### config.mk
export PLATFORM = asap7
export DESIGN_NAME = mod_check_scheduler
export DESIGN_NICKNAME = d
export VERILOG_FILES = /design/src/rtl/mod_check_pkg.sv /design/src/rtl/mod_residue_engine.sv /design/src/rtl/mod_check_scheduler.sv
export SDC_FILE = /design/constraint.sdc
export NUM_CORES = 1
export LEC_CHECK = 0
export ABC_AREA = 1
export BUFFER_PORTS_ARGS = -buffer_cell BUFx4_ASAP7_75t_R
export CELL_PAD_IN_SITES_DETAIL_PLACEMENT = 0
export CELL_PAD_IN_SITES_GLOBAL_PLACEMENT = 1
export CORE_MARGIN = 0.75
export CORE_UTILIZATION = 31
export CORNER = BC
export CTS_BUF_LIST = BUFx8_ASAP7_75t_R
export DETAILED_ROUTE_END_ITERATION = 10
export HOLD_SLACK_MARGIN = 12.0
export PLACE_DENSITY_LB_ADDON = 0.1
export SYNTH_ARGS = -nofsm -noshare
export SYNTH_HDL_FRONTEND = slang
export SYNTH_SLANG_ARGS = --single-unit
### constraint.sdc
# times in ps, capacitances in fF
create_clock -name clk -period 250 [get_ports clk]
set_clock_uncertainty 10 [all_clocks]
set_input_delay 62.5 -clock clk [delete_from_list [all_inputs] [get_ports clk]]
set_output_delay 62.5 -clock clk [all_outputs]
set_load 2 [all_outputs]
### src/rtl/mod_check_pkg.sv
// rtl/mod_check_pkg.sv - shared types and defaults for the divisibility-check scheduler
package mod_check_pkg;

    typedef enum logic [1:0] {
        IDLE  = 2'd0,
        SHIFT = 2'd1,
        RESP  = 2'd2
    } state_t;

    localparam int DEFAULT_WORD_W  = 8;
    localparam int DEFAULT_DIVISOR = 5;

    function automatic int res_w(input int divisor);
        return $clog2(divisor);
    endfunction

endpackage

### src/rtl/mod_residue_engine.sv
// rtl/mod_residue_engine.sv - bit-serial MSB-first mod-DIVISOR residue engine
module mod_residue_engine
    import mod_check_pkg::*;
#(
    parameter int WORD_W  = DEFAULT_WORD_W,
    parameter int DIVISOR = DEFAULT_DIVISOR,
    parameter int RES_W   = res_w(DIVISOR)
) (
    input  logic              clk,
    input  logic              rst_n,
    input  logic              load,
    input  logic [WORD_W-1:0] word,
    input  logic              step,
    output logic [RES_W-1:0]  residue,
    output logic              last_bit
);

    localparam int CNT_W = $clog2(WORD_W + 1);
    localparam logic [CNT_W-1:0] CNT_INIT = CNT_W'(WORD_W);
    localparam logic [RES_W:0]   DIV_L    = (RES_W + 1)'(DIVISOR);

    logic [WORD_W-1:0] shreg;
    logic [CNT_W-1:0]  count;
    logic [RES_W:0]    doubled;
    logic [RES_W:0]    reduced;

    // residue < DIVISOR, so 2*residue+bit < 2*DIVISOR and one subtract suffices
    assign doubled  = {residue, shreg[WORD_W-1]};
    assign reduced  = doubled - DIV_L;
    assign last_bit = (count == CNT_W'(1));

    always_ff @(posedge clk) begin
        if (!rst_n) begin
            shreg   <= '0;
            residue <= '0;
            count   <= '0;
        end else if (load) begin
            shreg   <= word;
            residue <= '0;
            count   <= CNT_INIT;
        end else if (step) begin
            residue <= (doubled >= DIV_L) ? reduced[RES_W-1:0] : doubled[RES_W-1:0];
            shreg   <= shreg << 1;
            count   <= count - CNT_W'(1);
        end
    end

endmodule

### src/rtl/mod_check_scheduler.sv
// rtl/mod_check_scheduler.sv - two-requester round-robin front end and FSM for the residue engine
module mod_check_scheduler
    import mod_check_pkg::*;
#(
    parameter int  WORD_W  = DEFAULT_WORD_W,
    parameter int  DIVISOR = DEFAULT_DIVISOR,
    localparam int RES_W   = res_w(DIVISOR)
) (
    input  logic                clk,
    input  logic                rst_n,
    input  logic [1:0]          req_valid,
    input  logic [2*WORD_W-1:0] req_data,
    output logic [1:0]          req_ready,
    output logic                rsp_valid,
    input  logic                rsp_ready,
    output logic                rsp_id,
    output logic [RES_W-1:0]    rsp_rem,
    output logic                rsp_div,
    output logic                busy
);

    state_t            state;
    logic              rr_last;
    logic              grant;
    logic              load;
    logic              step;
    logic              last_bit;
    logic [RES_W-1:0]  residue;
    logic [WORD_W-1:0] word;

    // requester 1 wins when alone, or when both ask and 0 was served last
    always_comb begin
        grant     = req_valid[1] & (~req_valid[0] | ~rr_last);
        load      = (state == IDLE) && (|req_valid);
        step      = (state == SHIFT);
        req_ready = load ? {grant, ~grant} : 2'b00;
        word      = grant ? req_data[WORD_W +: WORD_W] : req_data[0 +: WORD_W];
    end

    mod_residue_engine #(
        .WORD_W  (WORD_W),
        .DIVISOR (DIVISOR),
        .RES_W   (RES_W)
    ) u_engine (
        .clk      (clk),
        .rst_n    (rst_n),
        .load     (load),
        .word     (word),
        .step     (step),
        .residue  (residue),
        .last_bit (last_bit)
    );

    // the engine's residue register is frozen in RESP, so it serves as the result register
    assign rsp_rem = rsp_valid ? residue : '0;
    assign rsp_div = rsp_valid && (residue == '0);

    always_ff @(posedge clk) begin
        if (!rst_n) begin
            state     <= IDLE;
            rr_last   <= 1'b1;
            rsp_valid <= 1'b0;
            rsp_id    <= 1'b0;
            busy      <= 1'b0;
        end else begin
            case (state)
                IDLE: begin
                    if (load) begin
                        rsp_id <= grant;
                        busy   <= 1'b1;
                        state  <= SHIFT;
                    end
                end
                SHIFT: begin
                    if (last_bit) begin
                        rsp_valid <= 1'b1;
                        state     <= RESP;
                    end
                end
                RESP: begin
                    if (rsp_ready) begin
                        rsp_valid <= 1'b0;
                        rr_last   <= rsp_id;
                        busy      <= 1'b0;
                        state     <= IDLE;
                    end
                end
                default: state <= IDLE;
            endcase
        end
    end

endmodule

# Word-level counts from Yosys, hierarchy flattened
# Index checks and enable logic that the tools add are counted.
[totals]
inputBits = 21
register_bits = 21
word_cells = 55
out_inout_bits = 9
[op_classes]
n_eq_ne = 6
muxes = 17
n_bitwise = 6
n_lt_le_gt_ge = 1
n_addsub = 2
reduce_logical = 14
[op_table]
columns = ["op", "n"]
rows = [
  ["8-bit two-way mux", 3],
  ["3-bit AND reduction", 3],
  ["2-bit two-way mux", 4],
  ["4-bit two-way mux", 2],
  ["3-bit two-way mux", 2],
  ["2-bit one-hot mux with 3 select lines", 1],
  ["2-bit nonzero test", 3],
  ["4-bit by 1-bit == test with 1-bit output, second input constant", 1],
  ["4-bit by 3-bit >= comparator with 1-bit output, second input constant", 1],
  ["2-bit inequality test, second input constant", 2],
  ["1-bit inverter", 4],
  ["1-bit one-hot mux with 2 select lines", 2],
  ["2-bit AND reduction", 2],
  ["2-bit OR reduction", 2],
  ["4-bit by 1-bit subtractor with 4-bit output, second input constant", 1],
  ["3-bit zero test", 1],
  ["1-bit two-way mux", 3],
  ["3-bit subtractor, second input constant", 1],
  ["2-bit by 1-bit == test with 1-bit output, second input constant", 1],
  ["2-bit == test, second input constant", 1],
  ["1-bit logical AND", 2],
  ["2-bit zero test", 1],
  ["2-bit by 1-bit inequality test with 1-bit output, second input constant", 1],
  ["1-bit AND", 1],
  ["1-bit OR", 1],
]

# Logic depth before layout (Yosys ltp)
# Gate-level depths: netlist of the first run.
[logic_depth]
word_depth = 5
depth_mapped = 7
mapped_depth_nobuf = 7

# Hierarchy
# Synthesis of the first run repeated with hierarchy kept, for this count alone.
[hier_totals]
cells_unflattened = 166
area_unflattened_um2 = 18.910
[modules_own_cells]
columns = ["mod", "seq_area_each_um2", "cells_per_inst", "n_inst", "area_each_um2"]
rows = [
  ["mod_residue_engine", 4.374, 93, 1, 11.474],
  ["mod_check_scheduler", 1.750, 73, 1, 7.436],
]

# Least setup slack after synthesis of the first run
# No wires, ideal clock.
[synth_timing]
path_type = "input to output"
start = "input req_valid[0]"
end = "output req_ready[1]"
t_arrival_ps = 133.4
n_path_buf = 0
t_required_ps = 177.5
slack_ps = 44.1
path_stages = 5
path_cell_list = "INVx1 > OAI21x1 > INVx1 > NAND2x1 > INVx2"
[synth_via]
elab_chain_cells = 4
elab_cells_between_ends = 6
cone_classes = "1 x mux; 3 x bitwise; 2 x reduce/logical"
[synth_rtl]
columns = ["element", "line", "rtl"]
rows = [
  ["start: declaration", "mod_check_scheduler.sv:11", "input logic [1:0] req_valid,"],
  ["1-bit inverter", "mod_check_scheduler.sv:33", "grant = req_valid[1] & (~req_valid[0] | ~rr_last);"],
  ["1-bit OR", "mod_check_scheduler.sv:33", ""],
  ["1-bit AND", "mod_check_scheduler.sv:33", ""],
  ["2-bit two-way mux (*)", "mod_check_scheduler.sv:36", "req_ready = load ? {grant, ~grant} : 2'b00;"],
  ["end: declaration", "mod_check_scheduler.sv:13", "output logic [1:0] req_ready,"],
]
# Every way passes the cells marked *; elsewhere a longest branch is shown, timed or not.

# Final worst setup path of the first run
[layout_timing]
start = "register state[0]"
end = "output req_ready[0]"
[layout_via]
elab_chain_cells = 3
[layout_rtl]
columns = ["element", "line", "rtl"]
rows = [
  ["start: declaration", "mod_check_scheduler.sv:22", "state_t state;"],
  ["start signal: assignment", "mod_check_scheduler.sv:60", "state <= IDLE;"],
  ["start signal: assignment", "mod_check_scheduler.sv:71", "state <= SHIFT;"],
  ["start signal: assignment", "mod_check_scheduler.sv:77", "state <= RESP;"],
  ["2-bit zero test", "mod_check_scheduler.sv:34", "load = (state == IDLE) && (|req_valid);"],
  ["1-bit logical AND", "mod_check_scheduler.sv:34", ""],
  ["2-bit two-way mux", "mod_check_scheduler.sv:36", ""],
]
# No other way between the ends.

==> flow_metrics.env, run 1 <==
export IMPL_finalSetupViolations=0
export IMPL_n_fill_cell=311
export IMPL_worstSetupPathType="flop to output pin"
export IMPL_arrival_ps=166
export IMPL_end_kind="output pin"
export IMPL_numCtsBuffers=3
export IMPL_cts_htree_levels=1
export IMPL_drive_above_1_share=0.3057
export IMPL_post_cts_setup_buffers=0
export IMPL_drcViolationCount=0
export IMPL_seqCellArea_um2=6.124
export IMPL_wl_m4_um=20
export IMPL_multi_input_area_um2=10.82
export IMPL_finalWirelength_um=330
export IMPL_fin_tns_setup_ps=0
export IMPL_vias_per_cell=5.217
export IMPL_clkPwrFrac=0.277
export IMPL_powerDensity_mw_per_mm2=14960
export IMPL_cp_max_fo=5
export IMPL_yosysWarnings=1
export IMPL_drt_pass1_iterations=4
export IMPL_avgSynthCellArea_um2=0.1183
export IMPL_required_ps=178
export IMPL_synth_seq_cells=21
export IMPL_syn_area_um2=18.69
export IMPL_numPortBuffers=29
export IMPL_ys_seq_area_frac=0.3276
export IMPL_die_height_um=9.265
export IMPL_initialDrtViolationCount=3
export IMPL_holdBufCountCts=0
export IMPL_drt_m2_wl_um=135
export IMPL_post_route_period_util=0.9531
export IMPL_dr_wl_m3_um=158
export IMPL_grt_pass1_vias=1383
export IMPL_cts_tree="built"
export IMPL_syn_num_nets=179
export IMPL_cp_start_kind="flop"
export IMPL_switching_power_w=0.0001129
export IMPL_die_x_um=9.265
export IMPL_vias=1299
export IMPL_drt_antenna_violating_nets=0
export IMPL_yosys_most_used_dff="DFFHQNx1"
export IMPL_row_count=28
export IMPL_wl_per_cell_um=1.325
export IMPL_dp_hpwl_um=266.9
export IMPL_overflow=0
export IMPL_cts_sinks=21
export IMPL_clk_latency_ps=34
export IMPL_fmax_mhz=4197
export IMPL_grt_first_pass_wirelength_um=568
export IMPL_synth_cell_type_count=22
export IMPL_gp_congestion=0.5246
export IMPL_drv_cap=0
export IMPL_cts_resized=0
export IMPL_ir_worst_vdd_mv=3.197
export IMPL_max_slew_margin=0.7901
export IMPL_min_path_type="flop to flop"
export IMPL_pwr_share_seq=0.422
export IMPL_nets=215
export IMPL_layout_min_cycle_time_ps=238.3
export IMPL_switching_share=0.3148
export IMPL_cts_path_max_buffers=2
export IMPL_n_antenna_cell=0
export IMPL_path_clk_slew_ps=12
export IMPL_outcome="finished clean"
export IMPL_rsz0062_at_grt="false"
export IMPL_die_area_um2=85.84
export IMPL_p_leak_nw=13.74
export IMPL_ios=30
export IMPL_tightest_slew_ps=67.16
export IMPL_grt_max_degree=19
export IMPL_dpl_cell_area_um2=23.39
export IMPL_combPwrFrac=0.301
export IMPL_async_reset_ff_frac=0
export IMPL_syn2layout_area_growth_pct=28.23
export IMPL_p_int_w=0.0002457
export IMPL_cts_root_buf="BUFx8"
export IMPL_synthCells=158
export IMPL_drv_slew=0
export IMPL_grt_use_total=0.05166
export IMPL_final_area_um2=23.97
export IMPL_initial_core_util=0.3202
export IMPL_core_um2=58.38
export IMPL_hold_violations=0
==> synth_stat cells, types with 3 or more instances <==
cell | n | area (um^2)
AND2x2 | 5 | 0.4374
AND3x1 | 5 | 0.4374
AO21x1 | 4 | 0.3499
AOI21x1 | 23 | 2.683
DFFHQNx1 | 21 | 6.124
INVx1 | 29 | 1.268
NAND2x1 | 12 | 1.050
NOR2x1 | 23 | 2.012
NOR3x1 | 3 | 0.4811
OA21x2 | 6 | 0.6124
OAI21x1 | 13 | 1.516
==> area by class of cell <==
type | instances | area share
clock buffers | 3 | 0.02190
flip-flops and latches | 21 | 0.2555
inverters | 31 | 0.05900
multi-input cells | 103 | 0.4513
well taps | 56 | 0.06813
repair buffers | 34 | 0.1417
clock inverters | 1 | 0.002433
==> power groups by stage <==
stage | combinational, W | clock (W) | sequential [W]
after floorplan | 0.0000837 | 0 | 0.000155
after global placement | 0.000109 | 0 | 0.000155
after detailed placement | 0.000109 | 0 | 0.000155
after CTS | 0.000109 | 0.000102 | 0.000151
after global routing | 0.000114 | 0.000106 | 0.000152
final | 0.000108 | 0.0000995 | 0.000151
==> metrics by stage <==
stage / util / power (W) / std cells / setup WS, ps / hold WS [ps]
detailed placement: 0.4006 / 0.0002640 / 245 / 18.80 / 36.72
global placement: 0.4006 / 0.0002639 / 245 / 20.45 / 37.31
floorplan: - / 0.0002390 / 158 / 44.08 / 34.49
finish: 0.4106 / 0.0003587 / 249 / 11.73 / 37.23
global route: 0.4106 / 0.0003716 / 249 / 4.723 / 37.55
CTS: 0.4106 / 0.0003627 / 249 / 10.59 / 37.05
==> path summary, 6_finish.rpt <==
check                    start                  end  slack [ps]  cells after the start
max                   state[0]         req_ready[0]          12                      5
min          u_engine.count[3]    u_engine.count[3]          37                      2
max reg2reg           state[1]  u_engine.residue[1]          58                      6
min reg2reg  u_engine.count[3]    u_engine.count[3]          37                      2
==> kinds of logic after synthesis <==
family                 Yosys count  synth area share
buffers and inverters           34           0.09360
AND/OR/NAND/NOR                 54            0.2777
AO/OA/AOI/OAI                   47            0.2839
XOR/XNOR                         2           0.01716
flip-flops                      21            0.3276
==> state kept, by name, indices dropped and copies added, names as in the netlist <==
name	cells
u_engine.residue	3
state	2
u_engine.count	4
rsp_id	1
u_engine.shreg	8
busy	1
rsp_valid	1
rr_last	1
==> layer usage <==
| layer | share of wire | global-route usage |
|---|---|---|
| M4 | 0.061 | 0.02363 |
| M3 | 0.48 | 0.1033 |
| M7 | 0 | 0 |
| M6 | 0 | 0 |
| M2 | 0.41 | 0.1058 |
| M5 | 0.045 | 0.01881 |
==> critical path: stages, from the launching register on <==
cell and delay, ps:
DFFHQNx1 44, NAND2x2 21, NOR2x2 20, NAND2x2 15, INVx4 9, BUFx4 20
==> cell usage in the layout, fill, tap and decap left out <==
cell type,n
AND2x2,5
AND3x1,5
AND4x1,1
AO21x1,4
AO22x2,1
AOI21x1,23
BUFx3,5
BUFx4,29
BUFx8,3
DFFHQNx1,21
INVx1,29
INVx2,2
INVx4,1
NAND2x1,12
NAND2x2,2
NOR2x1,23
NOR2x2,2
NOR3x1,3
OA21x2,6
OAI21x1,13
OR2x2,1
XOR2x2,2
Power figures use the tool's default switching activity.
==> inputs of run 2 (changes only) <==
MAX_ROUTING_LAYER = M5   (was not set)
clock period = 223 ps   (was 250 ps; I/O delays follow)
==> run 2 against run 1 <==
Against the previous run:
- power rose by 14%
- register-to-register slack got worse by 15 ps
- sequential share of layout area fell by 0.72 points
- clock-buffer cell count did not move
- largest cell class unchanged
- largest power group unchanged
==> flow_metrics.env, run 2 (same netlist as run 1, synthesis figures left out) <==
export IMPL_pwr_share_seq=0.414
export IMPL_finalSetupViolations=0
export IMPL_crit_family="simple AND/OR/NAND/NOR gates"
export IMPL_row_count=28
export IMPL_vias=1351
export IMPL_drive_above_1_share=0.3284
export IMPL_cp_start_kind="flop"
export IMPL_outcome="finished clean"
export IMPL_dp_hpwl_um=275.9
export IMPL_switching_power_w=0.0001280
export IMPL_grt_pass1_vias=1426
export IMPL_wl_per_cell_um=1.350
export IMPL_cts_root_buf="BUFx8"
export IMPL_vias_per_cell=5.257
export IMPL_powerDensity_mw_per_mm2=16630
export IMPL_whs_ps=31.14
export IMPL_overflow=0
export IMPL_die_x_um=9.265
export IMPL_end_kind="output pin"
export IMPL_cts_htree_levels=1
export IMPL_arrival_ps=152
export IMPL_layout_min_cycle_time_ps=217.5
export IMPL_max_slew_margin=0.7880
export IMPL_drt_pass1_iterations=2
export IMPL_drt_antenna_violating_nets=0
export IMPL_clk_latency_ps=35
export IMPL_largest_reg_flops=8
export IMPL_path_clk_slew_ps=13
export IMPL_cts_sinks=21
export IMPL_initialDrtViolationCount=3
export IMPL_finalWirelength_um=347
export IMPL_min_path_type="input pin to flop"
export IMPL_slowest_stage="DFFHQNx1"
export IMPL_worstSetupPathType="flop to output pin"
export IMPL_post_route_period_util=0.9755
export IMPL_core_um2=58.38
export IMPL_syn2layout_area_growth_pct=31.98
export IMPL_grt_first_pass_wirelength_um=598
export IMPL_clkPwrFrac=0.269
export IMPL_p_int_w=0.0002823
export IMPL_crit_buf_inv=2
export IMPL_required_ps=157
export IMPL_p_leak_nw=14.24
export IMPL_ir_worst_vdd_mv=4.680
export IMPL_final_cell_mix="INVx1, BUFx4, NOR2x1, AOI21x1, DFFHQNx1"
export IMPL_ios=30
export IMPL_p_total_w=0.0004102
export IMPL_die_area_um2=85.84
export IMPL_initial_core_util=0.3202
export IMPL_cts_path_max_buffers=2
export IMPL_cpPeakStageDelay_ps=44
export IMPL_largest_register="u_engine.shreg"
export IMPL_largestRegisters="u_engine.shreg: 8 flops, u_engine.count: 4 flops, u_engine.residue: 3 flops"
export IMPL_holdBufCountCts=0
export IMPL_gp_congestion=0.5448
export IMPL_grt_use_total=0.06963
export IMPL_drcViolationCount=0
export IMPL_die_height_um=9.265
export IMPL_nets=223
export IMPL_numCtsBuffers=3
export IMPL_hold_violations=0
export IMPL_fmax_mhz=4597
export IMPL_grt_max_degree=14
export IMPL_drv_slew=0
export IMPL_n_antenna_cell=0
export IMPL_cp_max_fo=5
export IMPL_layout_commonest_cell="INVx1"
export IMPL_crit_chain="NAND2x2, NOR2x2, NAND2x1, INVx2, BUFx4"
export IMPL_fin_tns_setup_ps=0
export IMPL_drv_cap=0
export IMPL_numPortBuffers=29
export IMPL_cts_tree="built"
export IMPL_tightest_slew_ps=67.84
export IMPL_switching_share=0.3119
export IMPL_combPwrFrac=0.317
export IMPL_rsz0062_at_grt="false"
==> run 2: cell types whose count changed in the layout (fill, tap and decap cells not counted) <==
cell / change
BUFx4f: +1
BUFx3: +8
INVx2: -1
BUFx4: -1
INVx1: +1
==> run 2: layout make-up <==
cell class,instances,area [um^2]
repair buffers,42,4.112
clock buffers,3,0.5249
well taps,56,1.633
fillers,302,33.71
inverters,31,1.414
clock inverters,1,0.04374
flip-flops and latches,21,6.124
multi-input cells,103,10.82
==> run 2: repair_timing <==
action | in CTS | in global routing
setup endpoints to repair | 2 | 2
resized for setup | 0 | 1
setup buffers | 1 | 4
pin swaps | 1 | 3
==> run 2: tightest hold or removal path, cell delays in order <==
cell and delay (ps):
BUFx4 16, NAND2x1 9, AOI21x1 7
==> run 2: metrics by stage <==
step,area (um^2),instances,worst slack (ps),util
detailed placement,23.65,248,5.809,0.4051
global placement,23.65,248,6.860,0.4051
finish,24.67,257,5.471,0.4226
CTS,24.30,253,0.2448,0.4163
global route,24.67,257,0.1130,0.4226
floorplan,18.69,158,27.88,-
==> run 2: path summary, 6_finish.rpt <==
path                     start                   to  slack (ps)  depth (start not counted)
max                   state[0]         req_ready[1]           5                          5
min               req_data[12]    u_engine.shreg[4]          31                          3
max reg2reg           state[0]  u_engine.residue[1]          43                          6
min reg2reg  u_engine.count[3]    u_engine.count[3]          37                          2
==> run 2: per-layer routing <==
layer	wire length, um	up-vias	track usage	share of wire
M7	0	-	-	0
M6	0	0	-	0
M5	15	0	0.01881	0.043
M4	21	18	0.01985	0.061
M3	174	56	0.1142	0.50
M2	136	694	0.1060	0.39
M1	-	583	-	-
==> run 2: power by group through the flow <==
stage                     sequential, W  combinational [W]  clock (W)
final                          0.000170           0.000130   0.000111
after global routing           0.000171           0.000137   0.000116
after CTS                      0.000170           0.000126   0.000112
after detailed placement       0.000174           0.000125          0
after global placement         0.000174           0.000124          0
after floorplan                0.000174          0.0000938          0
==> inputs of run 3 (changes only) <==
CORE_MARGIN = not set   (was 0.75)
==> run 3 against run 2 <==
Against the previous run:
- wire length up 1.2%
- combinational power down 4%
- register-to-register slack worse by 9 ps
- global-route usage down 0.59 points
- non-clock buffer count down 3
- clock-buffer cell count unchanged
- final cell count down 1.2%
- largest cell class unchanged
- largest power group unchanged
- highest routed layer unchanged
==> flow_metrics.env, run 3 (same netlist as run 1, synthesis figures left out) <==
export IMPL_r2r_slack_ps=34
export IMPL_max_slew_margin=0.7889
export IMPL_finalSetupViolations=0
export IMPL_grt_max_degree=15
export IMPL_wl_per_cell_um=1.382
export IMPL_grt_first_pass_wirelength_um=599
export IMPL_drcViolationCount=0
export IMPL_combPwrFrac=0.309
export IMPL_p_leak_nw=14.09
export IMPL_end_kind="output pin"
export IMPL_grt_use_total=0.06376
export IMPL_dpl_cell_area_um2=23.56
export IMPL_drt_antenna_violating_nets=0
export IMPL_cp_max_fo=4
export IMPL_switching_share=0.3123
export IMPL_cp_start_kind="flop"
export IMPL_holdBufCountCts=0
export IMPL_finalWirelength_um=351
export IMPL_initial_core_util=0.3202
export IMPL_cts_root_buf="BUFx8"
export IMPL_pwr_share_seq=0.419
export IMPL_cts_htree_levels=1
export IMPL_min_path_type="input pin to flop"
export IMPL_syn2layout_area_growth_pct=30.57
export IMPL_overflow=0
export IMPL_final_cell_mix="INVx1, BUFx4, NOR2x1, AOI21x1, DFFHQNx1"
export IMPL_core_um2=58.38
export IMPL_switching_power_w=0.0001268
export IMPL_dp_hpwl_um=296.1
export IMPL_drv_cap=0
export IMPL_largest_reg_flops=8
export IMPL_clkPwrFrac=0.272
export IMPL_powerDensity_mw_per_mm2=16630
export IMPL_layout_min_cycle_time_ps=217.5
export IMPL_required_ps=157
export IMPL_rsz0062_at_grt="false"
export IMPL_die_area_um2=95.36
export IMPL_die_x_um=9.765
export IMPL_fin_tns_setup_ps=0
export IMPL_path_clk_slew_ps=13
export IMPL_p_total_w=0.0004059
export IMPL_outcome="finished clean"
export IMPL_cts_path_max_buffers=2
export IMPL_worstSetupPathType="flop to output pin"
export IMPL_tightest_slew_ps=67.56
export IMPL_initialDrtViolationCount=9
export IMPL_fmax_mhz=4598
export IMPL_post_route_period_util=0.9753
export IMPL_die_height_um=9.765
export IMPL_n_fill_cell=315
export IMPL_vias_per_cell=5.201
export IMPL_arrival_ps=152
export IMPL_hold_violations=0
export IMPL_drv_slew=0
export IMPL_n_antenna_cell=0
export IMPL_clk_latency_ps=35
export IMPL_largest_register="u_engine.shreg"
export IMPL_final_area_um2=24.41
export IMPL_gp_congestion=0.5683
export IMPL_ios=30
export IMPL_p_int_w=0.0002791
export IMPL_cts_tree="built"
export IMPL_cts_resized=0
export IMPL_drive_above_1_share=0.3232
export IMPL_largestRegisters="u_engine.shreg: 8 flops, u_engine.count: 4 flops, u_engine.residue: 3 flops"
export IMPL_row_count=28
export IMPL_numPortBuffers=29
export IMPL_nets=220
export IMPL_finish_utilization=0.4181
export IMPL_vias=1321
export IMPL_ir_worst_vdd_mv=3.536
export IMPL_grt_pass1_vias=1344
export IMPL_numCtsBuffers=3
export IMPL_cts_sinks=21
export IMPL_drt_pass1_iterations=2
## run 3: area by class of cell
cell class	instances	area [um^2]	area share
Clock inverter	1	0.05832	0.002389
Tap cell	56	1.633	0.06691
Sequential cell	21	6.124	0.2509
Clock buffer	3	0.5249	0.02151
Multi-Input combinational cell	103	10.82	0.4433
Timing Repair Buffer	39	3.835	0.1571
Inverter	31	1.414	0.05795
## run 3: power by group through the flow
stage	logic, W	clock network (W)	registers, W
floorplan	0.0000938	0	0.000174
global placement	0.000123	0	0.000174
detailed placement	0.000124	0	0.000174
CTS	0.000125	0.000112	0.000170
global route	0.000132	0.000117	0.000171
finish	0.000125	0.000110	0.000170
## run 3: final timing paths
check                           cells past startpoint             endpoint         start
worst max-delay path                                5         req_ready[0]      state[0]
worst min-delay path                                3    u_engine.shreg[2]  req_data[10]
worst max register to register                      7  u_engine.residue[1]      state[0]
worst min register to register                      2              rr_last        rsp_id
## run 3: stage by stage
stage / instances / hold slack (ps) / worst slack (ps)
finish: 254 / 31.32 / 5.514
global route: 254 / 30.96 / 0.4959
CTS: 252 / 31.41 / 2.238
global placement: 247 / 36.83 / 8.521
detailed placement: 247 / 38.20 / 8.374
floorplan: 158 / 34.49 / 27.88
## run 3: routing by layer
layer,wire length [um],up-vias,track usage
M7,0,-,-
M6,0,0,-
M5,17,0,0.01979
M4,17,25,0.01856
M3,169,45,0.09450
M2,147,674,0.1062
M1,-,577,-
## run 3: critical path, stage by stage (launching register included)
cell	delay [ps]
DFFHQNx1	44
NAND2x2	16
NOR2x2	14
NAND2x2	13
INVx4	8
BUFx4	20
## run 3: repair_timing
action                                 in CTS  in global routing
pin swaps                                   1                  2
setup endpoints to repair                   2                  2
endpoints found under the hold margin       0                  0
setup buffers                               1                  2
